===== config.mk =====
export PLATFORM = ihp-sg13g2
export DESIGN_NAME = vexriscv_bus_arbiter
export DESIGN_NICKNAME = d
export VERILOG_FILES = /design/src/rtl/vexriscv_bus_pkg.sv /design/src/rtl/vexriscv_bus_timeout.sv /design/src/rtl/vexriscv_bus_arbiter.sv
export SDC_FILE = /design/constraint.sdc
export NUM_CORES = 1
export LEC_CHECK = 0
export ABC_AREA = 1
export ABC_CLOCK_PERIOD_IN_PS = 1900
export BUFFER_PORTS_ARGS = -buffer_cell sg13g2_buf_2
export CAP_MARGIN = 30
export CORE_MARGIN = 22
export CORE_UTILIZATION = 51
export CTS_BUF_LIST = sg13g2_buf_8
export CTS_CLUSTER_DIAMETER = 30
export CTS_CLUSTER_SIZE = 7
export DETAILED_ROUTE_END_ITERATION = 6
export PLACE_DENSITY = 0.93
export SKIP_CTS_REPAIR_TIMING = 1
export SYNTH_ARGS = -nofsm -noshare
export SYNTH_HDL_FRONTEND = slang
export SYNTH_SLANG_ARGS = --single-unit

===== constraint.sdc =====
create_clock -name clock -period 1.9 [get_ports clock]
set_clock_uncertainty 0.2 [all_clocks]
set_input_delay 0.38 -clock clock [delete_from_list [all_inputs] [get_ports clock]]
set_output_delay 0.38 -clock clock [all_outputs]
set_load 0.02 [all_outputs]

===== src/rtl/vexriscv_bus_pkg.sv =====
// rtl/vexriscv_bus_pkg.sv - shared types and helpers for the VexRiscv bus arbiter
// Purpose: arbiter FSM state encoding, latched memory command record, byte-lane helper.
// Ports: none (package).
package vexriscv_bus_pkg;

  typedef enum logic [1:0] {
    IDLE = 2'd0,
    CMD  = 2'd1,
    RSP  = 2'd2
  } arb_state_t;

  typedef struct packed {
    logic [31:0] addr;
    logic        wr;
    logic [31:0] wdata;
    logic [3:0]  wstrb;
    logic        instr;
  } mem_cmd_t;

  // Byte-lane enables for a store of the given size at the given low address bits.
  function automatic logic [3:0] size_to_wstrb(input logic [1:0] size, input logic [1:0] addr_lo);
    logic [3:0] strb;
    case (size)
      2'd0:    strb = 4'b0001 << addr_lo;
      2'd1:    strb = addr_lo[1] ? 4'b1100 : 4'b0011;
      default: strb = 4'b1111;
    endcase
    return strb;
  endfunction

endpackage


===== src/rtl/vexriscv_bus_timeout.sv =====
// rtl/vexriscv_bus_timeout.sv - response wait counter with expiry flag
// Purpose: counts cycles spent waiting for a memory response and flags expiry.
// Ports:
//   clock, reset  - clock and synchronous active-high reset
//   clear         - force the count to zero (held while not waiting)
//   enable        - count this cycle (waiting, no response seen)
//   expired       - count has reached TIMEOUT
module vexriscv_bus_timeout #(
  parameter int TIMEOUT = 15,
  parameter int CNT_W   = 4
) (
  input  logic clock,
  input  logic reset,
  input  logic clear,
  input  logic enable,
  output logic expired
);

  logic [CNT_W-1:0] count;

  // Saturates at TIMEOUT so expiry stays asserted until the owner clears it.
  always_ff @(posedge clock) begin
    if (reset || clear) begin
      count <= '0;
    end else if (enable && !expired) begin
      count <= count + 1'b1;
    end
  end

  assign expired = (count == CNT_W'(TIMEOUT));

endmodule


===== src/rtl/vexriscv_bus_arbiter.sv =====
// rtl/vexriscv_bus_arbiter.sv - round-robin merge of VexRiscv iBus/dBus onto one memory port
// Purpose: grants one of iBus/dBus (round-robin on contention), issues a single
//   outstanding memory command, returns load/fetch responses to the owner, swallows
//   store responses, and forces an error response when memory does not answer.
// Ports:
//   clock, reset                         - clock, synchronous active-high reset
//   iBus_cmd_* / iBus_rsp_*              - instruction fetch command and response
//   dBus_cmd_* / dBus_rsp_*              - data load/store command and load response
//   mem_cmd_* / mem_rsp_*                - shared memory request/response port
//   stray_rsp                            - memory response arriving when none is awaited
module vexriscv_bus_arbiter
  import vexriscv_bus_pkg::*;
#(
  parameter int TIMEOUT = 15,
  parameter int CNT_W   = 4
) (
  input  logic        clock,
  input  logic        reset,
  input  logic        iBus_cmd_valid,
  output logic        iBus_cmd_ready,
  input  logic [31:0] iBus_cmd_payload_pc,
  output logic        iBus_rsp_ready,
  output logic [31:0] iBus_rsp_inst,
  output logic        iBus_rsp_error,
  input  logic        dBus_cmd_valid,
  output logic        dBus_cmd_ready,
  input  logic        dBus_cmd_payload_wr,
  input  logic [31:0] dBus_cmd_payload_address,
  input  logic [31:0] dBus_cmd_payload_data,
  input  logic [1:0]  dBus_cmd_payload_size,
  output logic        dBus_rsp_ready,
  output logic [31:0] dBus_rsp_data,
  output logic        dBus_rsp_error,
  output logic        mem_cmd_valid,
  input  logic        mem_cmd_ready,
  output logic [31:0] mem_cmd_addr,
  output logic        mem_cmd_wr,
  output logic [31:0] mem_cmd_wdata,
  output logic [3:0]  mem_cmd_wstrb,
  output logic        mem_cmd_instr,
  input  logic        mem_rsp_valid,
  input  logic [31:0] mem_rsp_rdata,
  input  logic        mem_rsp_error,
  output logic        stray_rsp
);

  arb_state_t state, state_next;
  mem_cmd_t   cmd_q, grant_cmd;
  logic       last_i;     // 1 when the most recent grant went to iBus
  logic       grant_i, grant_d;
  logic       in_cmd, in_rsp, rsp_done, expired;
  logic       unused_pc_lo;

  assign unused_pc_lo = ^iBus_cmd_payload_pc[1:0];

  // Grants only happen in IDLE; on contention the side not served last wins.
  assign grant_i = (state == IDLE) && !reset && iBus_cmd_valid && (!dBus_cmd_valid || !last_i);
  assign grant_d = (state == IDLE) && !reset && dBus_cmd_valid && !grant_i;

  assign in_cmd   = (state == CMD) && !reset;
  assign in_rsp   = (state == RSP) && !reset;
  // A real response in the expiry cycle takes priority over the forced error.
  assign rsp_done = in_rsp && (mem_rsp_valid || expired);

  vexriscv_bus_timeout #(
    .TIMEOUT(TIMEOUT),
    .CNT_W  (CNT_W)
  ) u_timeout (
    .clock  (clock),
    .reset  (reset),
    .clear  (state != RSP),
    .enable ((state == RSP) && !mem_rsp_valid),
    .expired(expired)
  );

  always_ff @(posedge clock) begin
    if (reset) begin
      state <= IDLE;
    end else begin
      state <= state_next;
    end
  end

  always_comb begin
    state_next = state;
    case (state)
      IDLE:    if (grant_i || grant_d) state_next = CMD;
      CMD:     if (mem_cmd_ready) state_next = RSP;
      RSP:     if (mem_rsp_valid || expired) state_next = IDLE;
      default: state_next = IDLE;
    endcase
  end

  always_comb begin
    grant_cmd = '0;
    if (grant_i) begin
      grant_cmd.addr  = {iBus_cmd_payload_pc[31:2], 2'b00};
      grant_cmd.instr = 1'b1;
    end else if (grant_d) begin
      grant_cmd.addr  = {dBus_cmd_payload_address[31:2], 2'b00};
      grant_cmd.wr    = dBus_cmd_payload_wr;
      grant_cmd.wdata = dBus_cmd_payload_wr ? dBus_cmd_payload_data : 32'h0;
      grant_cmd.wstrb = dBus_cmd_payload_wr ?
                        size_to_wstrb(dBus_cmd_payload_size, dBus_cmd_payload_address[1:0]) : 4'b0000;
    end
  end

  // The latched command also records the owner (instr) for routing the response.
  always_ff @(posedge clock) begin
    if (reset) begin
      cmd_q  <= '0;
      last_i <= 1'b0;
    end else if (grant_i || grant_d) begin
      cmd_q  <= grant_cmd;
      last_i <= grant_i;
    end
  end

  always_comb begin
    iBus_rsp_ready = 1'b0;
    iBus_rsp_inst  = 32'h0;
    iBus_rsp_error = 1'b0;
    dBus_rsp_ready = 1'b0;
    dBus_rsp_data  = 32'h0;
    dBus_rsp_error = 1'b0;
    // Store responses are consumed here and never reach the core.
    if (rsp_done && !cmd_q.wr) begin
      if (cmd_q.instr) begin
        iBus_rsp_ready = 1'b1;
        iBus_rsp_inst  = mem_rsp_valid ? mem_rsp_rdata : 32'h0;
        iBus_rsp_error = mem_rsp_valid ? mem_rsp_error : 1'b1;
      end else begin
        dBus_rsp_ready = 1'b1;
        dBus_rsp_data  = mem_rsp_valid ? mem_rsp_rdata : 32'h0;
        dBus_rsp_error = mem_rsp_valid ? mem_rsp_error : 1'b1;
      end
    end
  end

  assign iBus_cmd_ready = grant_i;
  assign dBus_cmd_ready = grant_d;

  assign mem_cmd_valid = in_cmd;
  assign mem_cmd_addr  = cmd_q.addr;
  assign mem_cmd_wr    = cmd_q.wr;
  assign mem_cmd_wdata = cmd_q.wdata;
  assign mem_cmd_wstrb = cmd_q.wstrb;
  assign mem_cmd_instr = cmd_q.instr;

  // Responses outside RSP (e.g. after a timeout or reset) are dropped but flagged.
  assign stray_rsp = mem_rsp_valid && !in_rsp;

endmodule


===== ihp-sg13g2_excerpts/config.mk =====
# Excerpt of ihp-sg13g2/config.mk
# A value set with ?= is a default, which the design's own settings replace.
export DONT_USE_CELLS += \
sg13g2_lgcp_1 \
sg13g2_sighold \
sg13g2_slgcp_1 \
sg13g2_dfrbp_2
export IO_PLACER_V ?= Metal2
export IO_PLACER_H ?= Metal3
export MIN_ROUTING_LAYER    ?= Metal2
export MAX_ROUTING_LAYER    ?= Metal5

===== ihp-sg13g2_excerpts/tech.lef =====
# Excerpt of ihp-sg13g2/lef/sg13g2_tech.lef
LAYER Metal1
  TYPE ROUTING ;
  DIRECTION HORIZONTAL ;
  PITCH 0.42 ;
  WIDTH 0.16 ;
END Metal1
LAYER Metal2
  TYPE ROUTING ;
  DIRECTION VERTICAL ;
  PITCH 0.48 ;
  WIDTH 0.20 ;
END Metal2
LAYER Metal3
  TYPE ROUTING ;
  DIRECTION HORIZONTAL ;
  PITCH 0.42 ;
  WIDTH 0.20 ;
END Metal3
LAYER Metal4
  TYPE ROUTING ;
  DIRECTION VERTICAL ;
  PITCH 0.48 ;
  WIDTH 0.20 ;
END Metal4
LAYER Metal5
  TYPE ROUTING ;
  DIRECTION HORIZONTAL ;
  PITCH 0.42 ;
  WIDTH 0.20 ;
END Metal5
# Excerpt of ihp-sg13g2/lef/sg13g2_stdcell.lef
SITE CoreSite
  CLASS CORE ;
  SIZE 0.48 BY 3.78 ;
END CoreSite

===== ihp-sg13g2_excerpts/setRC.tcl =====
# Excerpt of ihp-sg13g2/setRC.tcl
# kohm/um and pF/um, for estimates until the routed wires are extracted.
set_layer_rc -layer Metal2 -resistance 2.53519E-03 -capacitance 1.69121E-04
set_layer_rc -layer Metal3 -resistance 1.54329E-03 -capacitance 1.82832E-04
set_layer_rc -layer Metal4 -resistance 6.31424E-04 -capacitance 1.66454E-04
set_layer_rc -layer Metal5 -resistance 6.84051E-04 -capacitance 8.57431E-05
set_wire_rc -signal -resistance 2.07259E-03 -capacitance 1.73072E-04
set_wire_rc -clock -resistance 2.48603E-03 -capacitance 1.44812E-04

===== ihp-sg13g2_excerpts/cells.lib =====
/* Parts of the Liberty data used for synthesis and timing (excerpt, values as in the source). It
   holds, for a selection of cell families, the type with the most instances after synthesis of the
   first run. It also covers part of the worst setup path after synthesis of the first run. Some of
   that path's arcs have their delay table, with only the index points near the path's slews and
   loads. The other tables are samples, cut to their first index points. Everything else is left
   out. */
/* ihp-sg13g2/lib/sg13g2_stdcell_typ_1p20V_25C.lib */
library (sg13g2_stdcell_typ_1p20V_25C) {
  delay_model : table_lookup;
  capacitive_load_unit (1,pf);
  leakage_power_unit : "1pW";
  time_unit : "1ns";
  voltage_unit : "1V";
  nom_temperature : 25;
  nom_voltage : 1.2;
  operating_conditions (sg13g2_stdcell_typ_1p20V_25C) {
    process : 1;
    temperature : 25;
    voltage : 1.2;
  }
  lu_table_template (TIMING_DELAY_7x7ds1) {
    variable_1 : input_net_transition;
    variable_2 : total_output_net_capacitance;
  }
  power_lut_template (passive_POWER_7x1ds1) {
    variable_1 : input_transition_time;
  }
  cell (sg13g2_a21oi_1) {
    area : 9.072;
    cell_leakage_power : 114.477;
    pin (Y) {
      direction : "output";
      function : "!((A1*A2)+B1)";
    }
    pin (A1) {
      direction : "input";
      capacitance : 0.00301392;
    }
    pin (A2) {
      direction : "input";
      capacitance : 0.00304949;
    }
    pin (B1) {
      direction : "input";
      capacitance : 0.00287829;
    }
  }
  cell (sg13g2_buf_1) {
    area : 7.2576;
    pin (X) {
      direction : "output";
      function : "A";
      timing () {
        related_pin : "A";
        timing_sense : positive_unate;
        timing_type : combinational;
        cell_rise (TIMING_DELAY_7x7ds1) {
          index_1 ("0.0186, 0.0966, 0.174");
          index_2 ("0.001, 0.0234, 0.039");
          values ( \
            "0.0497009, 0.115315, 0.158891", \
            "0.0829743, 0.149228, 0.192875", \
            "0.103788, 0.170779, 0.214343" \
          );
        }
      }
    }
    pin (A) {
      direction : "input";
      capacitance : 0.00226339;
    }
  }
  cell (sg13g2_buf_4) {
    area : 14.5152;
    pin (X) {
      direction : "output";
      function : "A";
      timing () {
        related_pin : "A";
        timing_sense : positive_unate;
        timing_type : combinational;
        cell_fall (TIMING_DELAY_7x7ds1) {
          index_1 ("0.0186, 0.0966, 0.174");
          index_2 ("0.001, 0.0936, 0.156");
          values ( \
            "0.0624446, 0.126646, 0.162059", \
            "0.0998451, 0.165055, 0.200625", \
            "0.124525, 0.191821, 0.227359" \
          );
        }
      }
    }
    pin (A) {
      direction : "input";
      capacitance : 0.00370215;
    }
  }
  cell (sg13g2_dfrbpq_1) {
    area : 48.9888;
    cell_leakage_power : 510.516;
    pin (Q) {
      direction : "output";
      function : "IQ";
    }
    pin (CLK) {
      direction : "input";
      capacitance : 0.00276968;
      internal_power () {
        rise_power (passive_POWER_7x1ds1) {
          index_1 ("0.0186, 0.0966, 0.174");
          values ( \
            "0.0110468, 0.0106605, 0.0106869" \
          );
        }
      }
    }
    pin (D) {
      direction : "input";
      capacitance : 0.00141962;
    }
    pin (RESET_B) {
      direction : "input";
      capacitance : 0.00508666;
    }
    ff (IQ,IQN) {
      clear : "RESET_B'";
      clocked_on : "CLK";
      next_state : "D";
    }
  }
  cell (sg13g2_inv_1) {
    area : 5.4432;
    cell_leakage_power : 63.0032;
    pin (Y) {
      direction : "output";
      function : "!(A)";
    }
    pin (A) {
      direction : "input";
      capacitance : 0.00286745;
    }
  }
  cell (sg13g2_nand2_1) {
    area : 7.2576;
    cell_leakage_power : 81.2456;
    pin (Y) {
      direction : "output";
      function : "!(A*B)";
    }
    pin (A) {
      direction : "input";
      capacitance : 0.00288593;
    }
    pin (B) {
      direction : "input";
      capacitance : 0.00297812;
    }
  }
  cell (sg13g2_nand2b_1) {
    area : 9.072;
    pin (Y) {
      direction : "output";
      function : "!(!A_N*B)";
      timing () {
        related_pin : "B";
        timing_sense : negative_unate;
        timing_type : combinational;
        cell_fall (TIMING_DELAY_7x7ds1) {
          index_1 ("0.0186, 0.0966, 0.174");
          index_2 ("0.001, 0.0234, 0.039");
          values ( \
            "0.0378554, 0.132506, 0.196462", \
            "0.0611691, 0.167966, 0.232847", \
            "0.0754259, 0.198831, 0.266945" \
          );
        }
      }
    }
    pin (A_N) {
      direction : "input";
      capacitance : 0.00224218;
    }
    pin (B) {
      direction : "input";
      capacitance : 0.00302537;
    }
  }
  cell (sg13g2_nor2_1) {
    area : 7.2576;
    cell_leakage_power : 82.9235;
    pin (Y) {
      direction : "output";
      function : "!(A+B)";
      timing () {
        related_pin : "A";
        timing_sense : negative_unate;
        timing_type : combinational;
        cell_fall (TIMING_DELAY_7x7ds1) {
          index_1 ("0.0966, 0.174, 0.3294");
          index_2 ("0.001, 0.0234");
          values ( \
            "0.0514367, 0.123247", \
            "0.0665129, 0.158645", \
            "0.0866908, 0.21205" \
          );
        }
      }
      timing () {
        related_pin : "B";
        timing_sense : negative_unate;
        timing_type : combinational;
        cell_rise (TIMING_DELAY_7x7ds1) {
          index_1 ("0.0186, 0.0966");
          index_2 ("0.001, 0.0234, 0.039");
          values ( \
            "0.0354437, 0.167884, 0.257977", \
            "0.0583183, 0.203188, 0.293381" \
          );
        }
      }
    }
    pin (A) {
      direction : "input";
      capacitance : 0.00304068;
    }
    pin (B) {
      direction : "input";
      capacitance : 0.00291906;
    }
  }
  cell (sg13g2_nor3_2) {
    area : 16.3296;
    pin (Y) {
      direction : "output";
      function : "!(A+B+C)";
      timing () {
        related_pin : "C";
        timing_sense : negative_unate;
        timing_type : combinational;
        cell_rise (TIMING_DELAY_7x7ds1) {
          index_1 ("0.0186, 0.0966");
          index_2 ("0.001, 0.0468");
          values ( \
            "0.0462979, 0.253526", \
            "0.0695274, 0.282839" \
          );
        }
      }
    }
    pin (A) {
      direction : "input";
      capacitance : 0.00575969;
    }
    pin (B) {
      direction : "input";
      capacitance : 0.0057518;
    }
    pin (C) {
      direction : "input";
      capacitance : 0.00557185;
    }
  }
}

Cells and area after synthesis of the first run, for the excerpt's cell types
{"cell": "nand2_1", "count": 109, "total_area_um2": 791.1}
{"cell": "nor2_1", "count": 107, "total_area_um2": 776.6}
{"cell": "dfrbpq_1", "count": 74, "total_area_um2": 3625.2}
{"cell": "a21oi_1", "count": 69, "total_area_um2": 626.0}
{"cell": "inv_1", "count": 43, "total_area_um2": 234.1}
{"cell": "buf_1", "count": 17, "total_area_um2": 123.4}
{"cell": "buf_4", "count": 10, "total_area_um2": 145.2}
{"cell": "nor3_2", "count": 3, "total_area_um2": 49.0}
{"cell": "nand2b_1", "count": 2, "total_area_um2": 18.1}
{"cell": "types not in the excerpt (15)", "count": 139, "total_area_um2": 1451.5}
{"cell": "all cells", "count": 573, "total_area_um2": 7840.0}

Cell delays on the worst setup path before layout of the first run
No wires, ideal clock.
{"block": "synth_launch", "path_kind": "input -> output", "port_arrival_ns": 0.3800}
{"cell": "buf_1", "pins": "A -> X", "edge_in_out": "rise -> rise", "input_slew_ns": 0.0000, "output_load_pF": 0.0245, "cell_delay_ns": 0.1104, "t_out_ns": 0.4904}
{"cell": "nor2_1", "pins": "A -> Y", "edge_in_out": "rise -> fall", "input_slew_ns": 0.1081, "output_load_pF": 0.0054, "cell_delay_ns": 0.0684, "t_out_ns": 0.5588}
{"cell": "nor3_2", "pins": "C -> Y", "edge_in_out": "fall -> rise", "input_slew_ns": 0.0445, "output_load_pF": 0.0061, "cell_delay_ns": 0.0772, "t_out_ns": 0.6359}
{"cell": "nand2b_1", "pins": "B -> Y", "edge_in_out": "rise -> fall", "input_slew_ns": 0.0782, "output_load_pF": 0.0036, "cell_delay_ns": 0.0675, "t_out_ns": 0.7034}
{"cell": "buf_4", "pins": "A -> X", "edge_in_out": "fall -> fall", "input_slew_ns": 0.0414, "output_load_pF": 0.0220, "cell_delay_ns": 0.0880, "t_out_ns": 0.7914}
{"cell": "buf_4", "pins": "A -> X", "edge_in_out": "fall -> fall", "input_slew_ns": 0.0324, "output_load_pF": 0.0284, "cell_delay_ns": 0.0881, "t_out_ns": 0.8795}
{"cell": "nor2_1", "pins": "B -> Y", "edge_in_out": "fall -> rise", "input_slew_ns": 0.0367, "output_load_pF": 0.0200, "cell_delay_ns": 0.1556, "t_out_ns": 1.0351}
{"block": "synth_path_end", "arrival_time_ns": 1.0351, "t_required_ns": 1.3200, "setup_slack_ns": 0.2849}

==> flow_metrics.tcl, run 1 <==
set metrics [dict create \
    pwr-share-seq_pct 59.0 \
    synth.distinct_cells 24 \
    p_leak_nw 299 \
    antenna_cells 0 \
    die_y_um 168 \
    ant_nets 0 \
    slew_violations 0 \
    routed_wl_um 23100 \
    first_pass_iters 4 \
    num_vias 4753 \
    ys.flop_type "dfrbpq_1" \
    worst-setup-path-type "reg2out" \
    path_clk_slew_ns 0.03 \
    port_buffers 275 \
    dieWidth_um 168 \
    ys_ff_latch 74 \
    hold_depth 2 \
    first_global_vias 4777 \
    drc 0 \
    fanout_violations 1 \
    nWellTaps 0 \
    insertion_delay_ns 0.22 \
    cts_root_buffer "buf_8" \
    drt_iter0_drc 242 \
    clock_path_buffers 2 \
    max_freq_ghz 0.544 \
    tightest_slew_ns 0.334 \
    worst-endpoint-required_ns 1.32 \
    clkSinkCount 74 \
    syn_to_final_growth_pct 43.8 \
    maxSlewHeadroom_pct 86.7 \
    pre_cts_slack_ns 0.0531 \
    final_nets 1101 \
    route.layer.metal2.wl_um 12600 \
    grt_pass1_wl_um 33700 \
    setup_ws_ns 0.0605 \
    fp.coreArea_mm2 0.0150 \
    rows 32 \
    hpwl_um 19700 \
    arrival_ns 1.26 \
    placed_area_mm2 0.0108 \
    fin_crit_ns 1.84 \
    gp_congestion 0.619 \
    syn_avg_cell_area_um2 13.7 \
    h-tree-depth 4 \
    wl_metal4_um 582 \
    power.share.clock_pct 28.3 \
    io_pins 280 \
    power_mw 3.78 \
    fin_crit_sh_pct 96.8 \
    finalSetupViolCount 0 \
    die-area_mm2 0.0282 \
    hold_viol_final 0 \
    grt-ovfl-total 0 \
    synth_warnings 1 \
    netlist_area_mm2 0.00784 \
    hold_path.class "reg2reg" \
    grt_use_total_pct 10.7 \
    reg2reg_slack_ns 0.36 \
    critical_path.cell_chain "inv_4, nand2_2, inv_1, nand2_2, nor3_2, nand2b_1, buf_2, buf_1, nor2_1, buf_2" \
    drv_cap 0 \
    netSwitchingPower_uw 716 \
    cp_max_fo 7 \
    status "finished, violations left" \
    layout-drive-gt1-share_pct 33.1 \
    vdd_drop_max_mv 12.6 \
    violations "fanout limit" \
    synthCells 573 \
    crit_path_end_kind "output port" \
    switching_share_pct 19.0 \
    worstRegToRegCells 6 \
    wire_per_inst_um 23.9 \
    combPwrFrac_pct 12.7 \
    cts_tree "built" \
    cpPeakStageDelay_ns 0.21 \
    ys_seq_area_share_pct 46.2 \
    design_area_mm2 0.0113 \
    power_density_mw_per_mm2 335 \
    rsz0062_at_grt "true" \
    critPathLaunchType "flop" \
    cts-buffers-inserted 17 \
    viasPerCell 4.92 \
    p_int_mw 3.06 \
    start_util_pct 52.3 \
    wl_metal3_um 9860 \
    antenna_found_initial 0 \
    grt_max_degree 17 \
    slowest_stage "dfrbpq_2" \
]
[power groups by stage]
stage	logic [mW]	registers [mW]	clock network [mW]
after floorplan	0.242	2.28	0
after global routing	0.527	2.23	1.14
final	0.479	2.23	1.07
after CTS	0.474	2.23	1.08
after global placement	0.462	2.24	0
after detailed placement	0.471	2.25	0
[critical path, delay by kind of cell, from the launching register on]
kind | cells | cell delay [ns]
buffers and inverters | 5 | 0.42
flip-flops | 1 | 0.21
AND/OR/NAND/NOR | 5 | 0.42
[synthesized netlist by cell type, types with 2 or more instances]
cell | n | share of area, %
inv_1 | 43 | 3.0
a21oi_1 | 69 | 8.0
nand2_1 | 109 | 10
nor3_2 | 3 | 0.62
buf_8 | 4 | 1.2
nand3_1 | 38 | 4.4
dfrbpq_1 | 74 | 46
buf_1 | 17 | 1.6
o21ai_1 | 7 | 0.81
nand2b_1 | 2 | 0.23
nor2b_1 | 31 | 3.6
nor2_1 | 107 | 9.9
nand2_2 | 3 | 0.42
buf_4 | 10 | 1.9
nor3_1 | 32 | 3.7
buf_2 | 14 | 1.6
buf_16 | 3 | 1.7
[flip-flops by register name (all words and copies together), names as in the netlist]
signal / cells
mem_cmd_instr: 1
mem_cmd_wr: 1
u_timeout.count: 4
mem_cmd_wdata: 32
state: 2
mem_cmd_wstrb: 4
mem_cmd_addr: 30
[worst paths after layout]
kind	from	to
worst min register to register	u_timeout.count[3]$_SDFFE_PP0P_	u_timeout.count[3]$_SDFFE_PP0P_
worst max register to register	mem_cmd_instr$_SDFFE_PP0P_	mem_cmd_wdata[31]$_SDFFE_PP0P_
worst min-delay path	u_timeout.count[3]$_SDFFE_PP0P_	u_timeout.count[3]$_SDFFE_PP0P_
worst max-delay path	state[0]$_SDFFE_PP0P_	dBus_rsp_data[25]
[placed cells by master, fill, tap and decap left out]
master	instances
or3_1	1
dfrbpq_2	2
buf_1	56
a21oi_2	1
buf_8	18
nor3_1	32
nor2_1	106
nand2_1	108
inv_8	1
nor2b_1	31
inv_1	49
nor2_2	2
buf_4	6
nand2_2	4
nor3_2	3
tielo	2
a21oi_1	69
dfrbpq_1	72
nand3_1	38
o21ai_1	7
buf_2	282
tiehi	74
inv_4	1
nand2b_1	2
[per-layer routing]
metal / up-vias / part of all wire, % / track usage [%]
Metal5: - / 0 / 0
Metal4: 0 / 2.5 / 0.241
Metal3: 97 / 43 / 16.5
Metal2: 2079 / 55 / 27.4
Metal1: 2577 / - / -
[kinds of logic after synthesis]
| family | synth area share (%) |
|---|---|
| other | 0.185 |
| AOI/OAI and AO/OA | 8.98 |
| DFF | 46.2 |
| and+or+nand+nor | 33.3 |
| buffers and inverters | 11.3 |
[per-stage QoR]
step | util [%] | hold slack [ns] | setup TNS (ns) | instances
floorplan | - | 0.0706 | 0 | 647
global placement | 72.0 | 0.0827 | 0 | 943
detailed placement | 72.0 | 0.0937 | 0 | 943
CTS | 74.9 | 0.103 | -0.309 | 966
global route | 75.2 | 0.118 | -0.587 | 967
finish | 75.2 | 0.0981 | 0 | 967
[cell type report]
class	count	area (um2)
inverter	45	263
tie	76	552
clock inverter	6	32.7
sequential	74	3630
timing repair buffer	345	3080
clock buffer	17	401
multi-input combinational	404	3320
fill	729	3710
No activity file was read; power rests on OpenSTA's default activity.
==> run 2, diff against run 1 <==
CAP_MARGIN = default   (was 30)
CORE_MARGIN = 20   (was 22)
==> run 2 against run 1 <==
  * The flow still finishes with violations (fanout limit)
  * Cell count rose by 0.41%
  * Core utilization rose by 0.89 points
  * Global-route usage rose by 0.54 points
  * Critical path depth fell by 1
  * First-iteration DRC count rose by 5.4%
  * Combinational power rose by 2%
  * Register-to-register slack got worse by 0.04 ns
  * Power rose by 0.29%
  * Critical path type unchanged
  * Critical endpoint is now dBus_rsp_data[0]
  * Largest power group unchanged
==> flow_metrics.tcl, run 2 (synthesized netlist as in run 1, its figures left out) <==
set metrics [dict create \
    worst-endpoint-required_ns 1.32 \
    route.layer.metal2.wl_um 12700 \
    drt_iter0_drc 255 \
    path_clk_slew_ns 0.03 \
    maxSlewHeadroom_pct 84.2 \
    nWellTaps 0 \
    holdCritStartpoint "mem_cmd_addr[2]$_SDFFE_PP0P_" \
    combPwrFrac_pct 12.9 \
    final_nets 1105 \
    antenna_cells 0 \
    final_cell_mix "buf_2 (284), nand2_1 (107), nor2_1 (103), tiehi (74), dfrbpq_1 (71)" \
    startpoint "u_timeout.count[0]$_SDFFE_PP0P_" \
    pwr-share-seq_pct 58.8 \
    switching_share_pct 19.0 \
    clock_path_buffers 2 \
    layout-drive-gt1-share_pct 33.9 \
    worst-setup-path-type "reg2out" \
    tightest_slew_ns 0.395 \
    start_util_pct 52.5 \
    final_util_pct 76.1 \
    netSwitchingPower_uw 719 \
    hold_path.class "reg2reg" \
    cp_top_family "simple AND/OR/NAND/NOR gates" \
    num_vias 4803 \
    first_global_vias 4853 \
    fin_crit_sh_pct 97.9 \
    routed_wl_um 23100 \
    fin_crit_ns 1.86 \
    cp_common_cell "nor2_1" \
    die_y_um 164 \
    cts_root_buffer "buf_8" \
    grt_use_total_pct 11.3 \
    cts-buffers-inserted 17 \
    drc 0 \
    r2r_end "mem_cmd_wdata[6]$_SDFFE_PP0P_" \
    insertion_delay_ns 0.22 \
    max_freq_ghz 0.538 \
    top_layer_used "Metal5" \
    vdd_drop_max_mv 7.21 \
    viasPerCell 4.95 \
    ant_nets 0 \
    reg2reg_slack_ns 0.32 \
    final_common_cell "buf_2" \
    hpwl_um 19600 \
    finalSetupViolCount 0 \
    grt-ovfl-total 0 \
    slowest_stage "dfrbpq_2" \
    rows 32 \
    fanout_violations 1 \
    die-area_mm2 0.0269 \
    cp_max_fo 8 \
    slew_violations 0 \
    wl_metal3_um 9670 \
    critical_path.cell_chain "nand2_1, nor2_2, nor2_1, nor3_2, nand2b_2, buf_8, buf_1, nor2_1, buf_2" \
    p_leak_nw 290 \
    clkSinkCount 74 \
    wl_metal4_um 713 \
    port_buffers 275 \
    gp_congestion 0.612 \
    r2r_start "mem_cmd_instr$_SDFFE_PP0P_" \
    status "finished, violations left" \
    cpPeakStageDelay_ns 0.20 \
    antenna_found_initial 0 \
    arrival_ns 1.28 \
    syn_to_final_growth_pct 44.9 \
    power.share.clock_pct 28.3 \
    crit_path_end_kind "output port" \
    hold_depth 2 \
    wire_per_inst_um 23.8 \
    grt_pass1_wl_um 33600 \
    hold_end "mem_cmd_addr[2]$_SDFFE_PP0P_" \
    p_int_mw 3.07 \
    h-tree-depth 4 \
    holdWs_ns 0.103 \
    rsz0062_at_grt "true" \
    critPathLaunchType "flop" \
    worstRegToRegCells 6 \
    worst-path-buf-inv 3 \
    power_density_mw_per_mm2 333 \
    grt_max_degree 17 \
    io_pins 280 \
    drv_cap 0 \
    dieWidth_um 164 \
    cts_tree "built" \
    first_pass_iters 4 \
    fp.coreArea_mm2 0.0149 \
    path_depth 9 \
    hold_viol_final 0 \
    largest_reg_flops 32 \
    violations "fanout limit" \
]
run 2: changes by cell type in the layout (fill, tap and decap cells not counted):
cell      change
buf_8         +3
nor2_1        -3
nor2_2        +3
buf_2         +2
buf_4         -2
buf_1         +1
dfrbpq_1      -1
dfrbpq_2      +1
nand2_1       -1
nand2_2       +1
nand2b_1      -1
nand2b_2      +1
run 2: final cells by class:
type	count	area [um2]
Sequential cell	74	3630
Multi-Input combinational cell	404	3340
Timing Repair Buffer	349	3140
Fill cell	729	3560
Tie cell	76	552
Clock inverter	6	32.7
Clock buffer	17	401
Inverter	45	263
run 2: stage by stage:
stage | area [um2] | worst slack, ns | std cells | power (mW) | setup TNS (ns)
after global routing | 11400 | -0.0601 | 971 | 3.93 | -1.81
after global placement | 10800 | 0.0608 | 942 | 2.71 | 0
after CTS | 11300 | -0.0481 | 965 | 3.80 | -0.581
after detailed placement | 10800 | 0.0358 | 942 | 2.72 | 0
after floorplan | 8380 | 0.285 | 647 | 2.52 | 0
final | 11400 | 0.0407 | 971 | 3.79 | 0
run 2: worst max-delay path by stage:
stage	end	slack, ns
global placement	iBus_rsp_inst[24]	0.06
detailed placement	iBus_rsp_inst[3]	0.04
CTS	iBus_rsp_inst[3]	-0.05
floorplan	dBus_rsp_data[10]	0.28
global route	dBus_rsp_data[8]	-0.06
finish	dBus_rsp_data[0]	0.04
run 2: power groups by stage:
stage | combinational, mW | sequential [mW] | clock (mW)
after global placement | 0.468 | 2.24 | 0
after global routing | 0.538 | 2.23 | 1.16
after CTS | 0.481 | 2.23 | 1.09
final | 0.488 | 2.23 | 1.07
after detailed placement | 0.479 | 2.25 | 0
after floorplan | 0.242 | 2.28 | 0
run 2: per-layer routing:
layer / track usage [%] / up-vias
Metal3: 17.0 / 123
Metal4: 0.0686 / 2
Metal5: 0 / -
Metal2: 29.5 / 2089
Metal1: - / 2589
run 2: tightest hold or removal path, stage by stage, from the launching register on:
cell and delay [ns]:
dfrbpq_1 0.17, nand2_1 0.04, a21oi_1 0.05
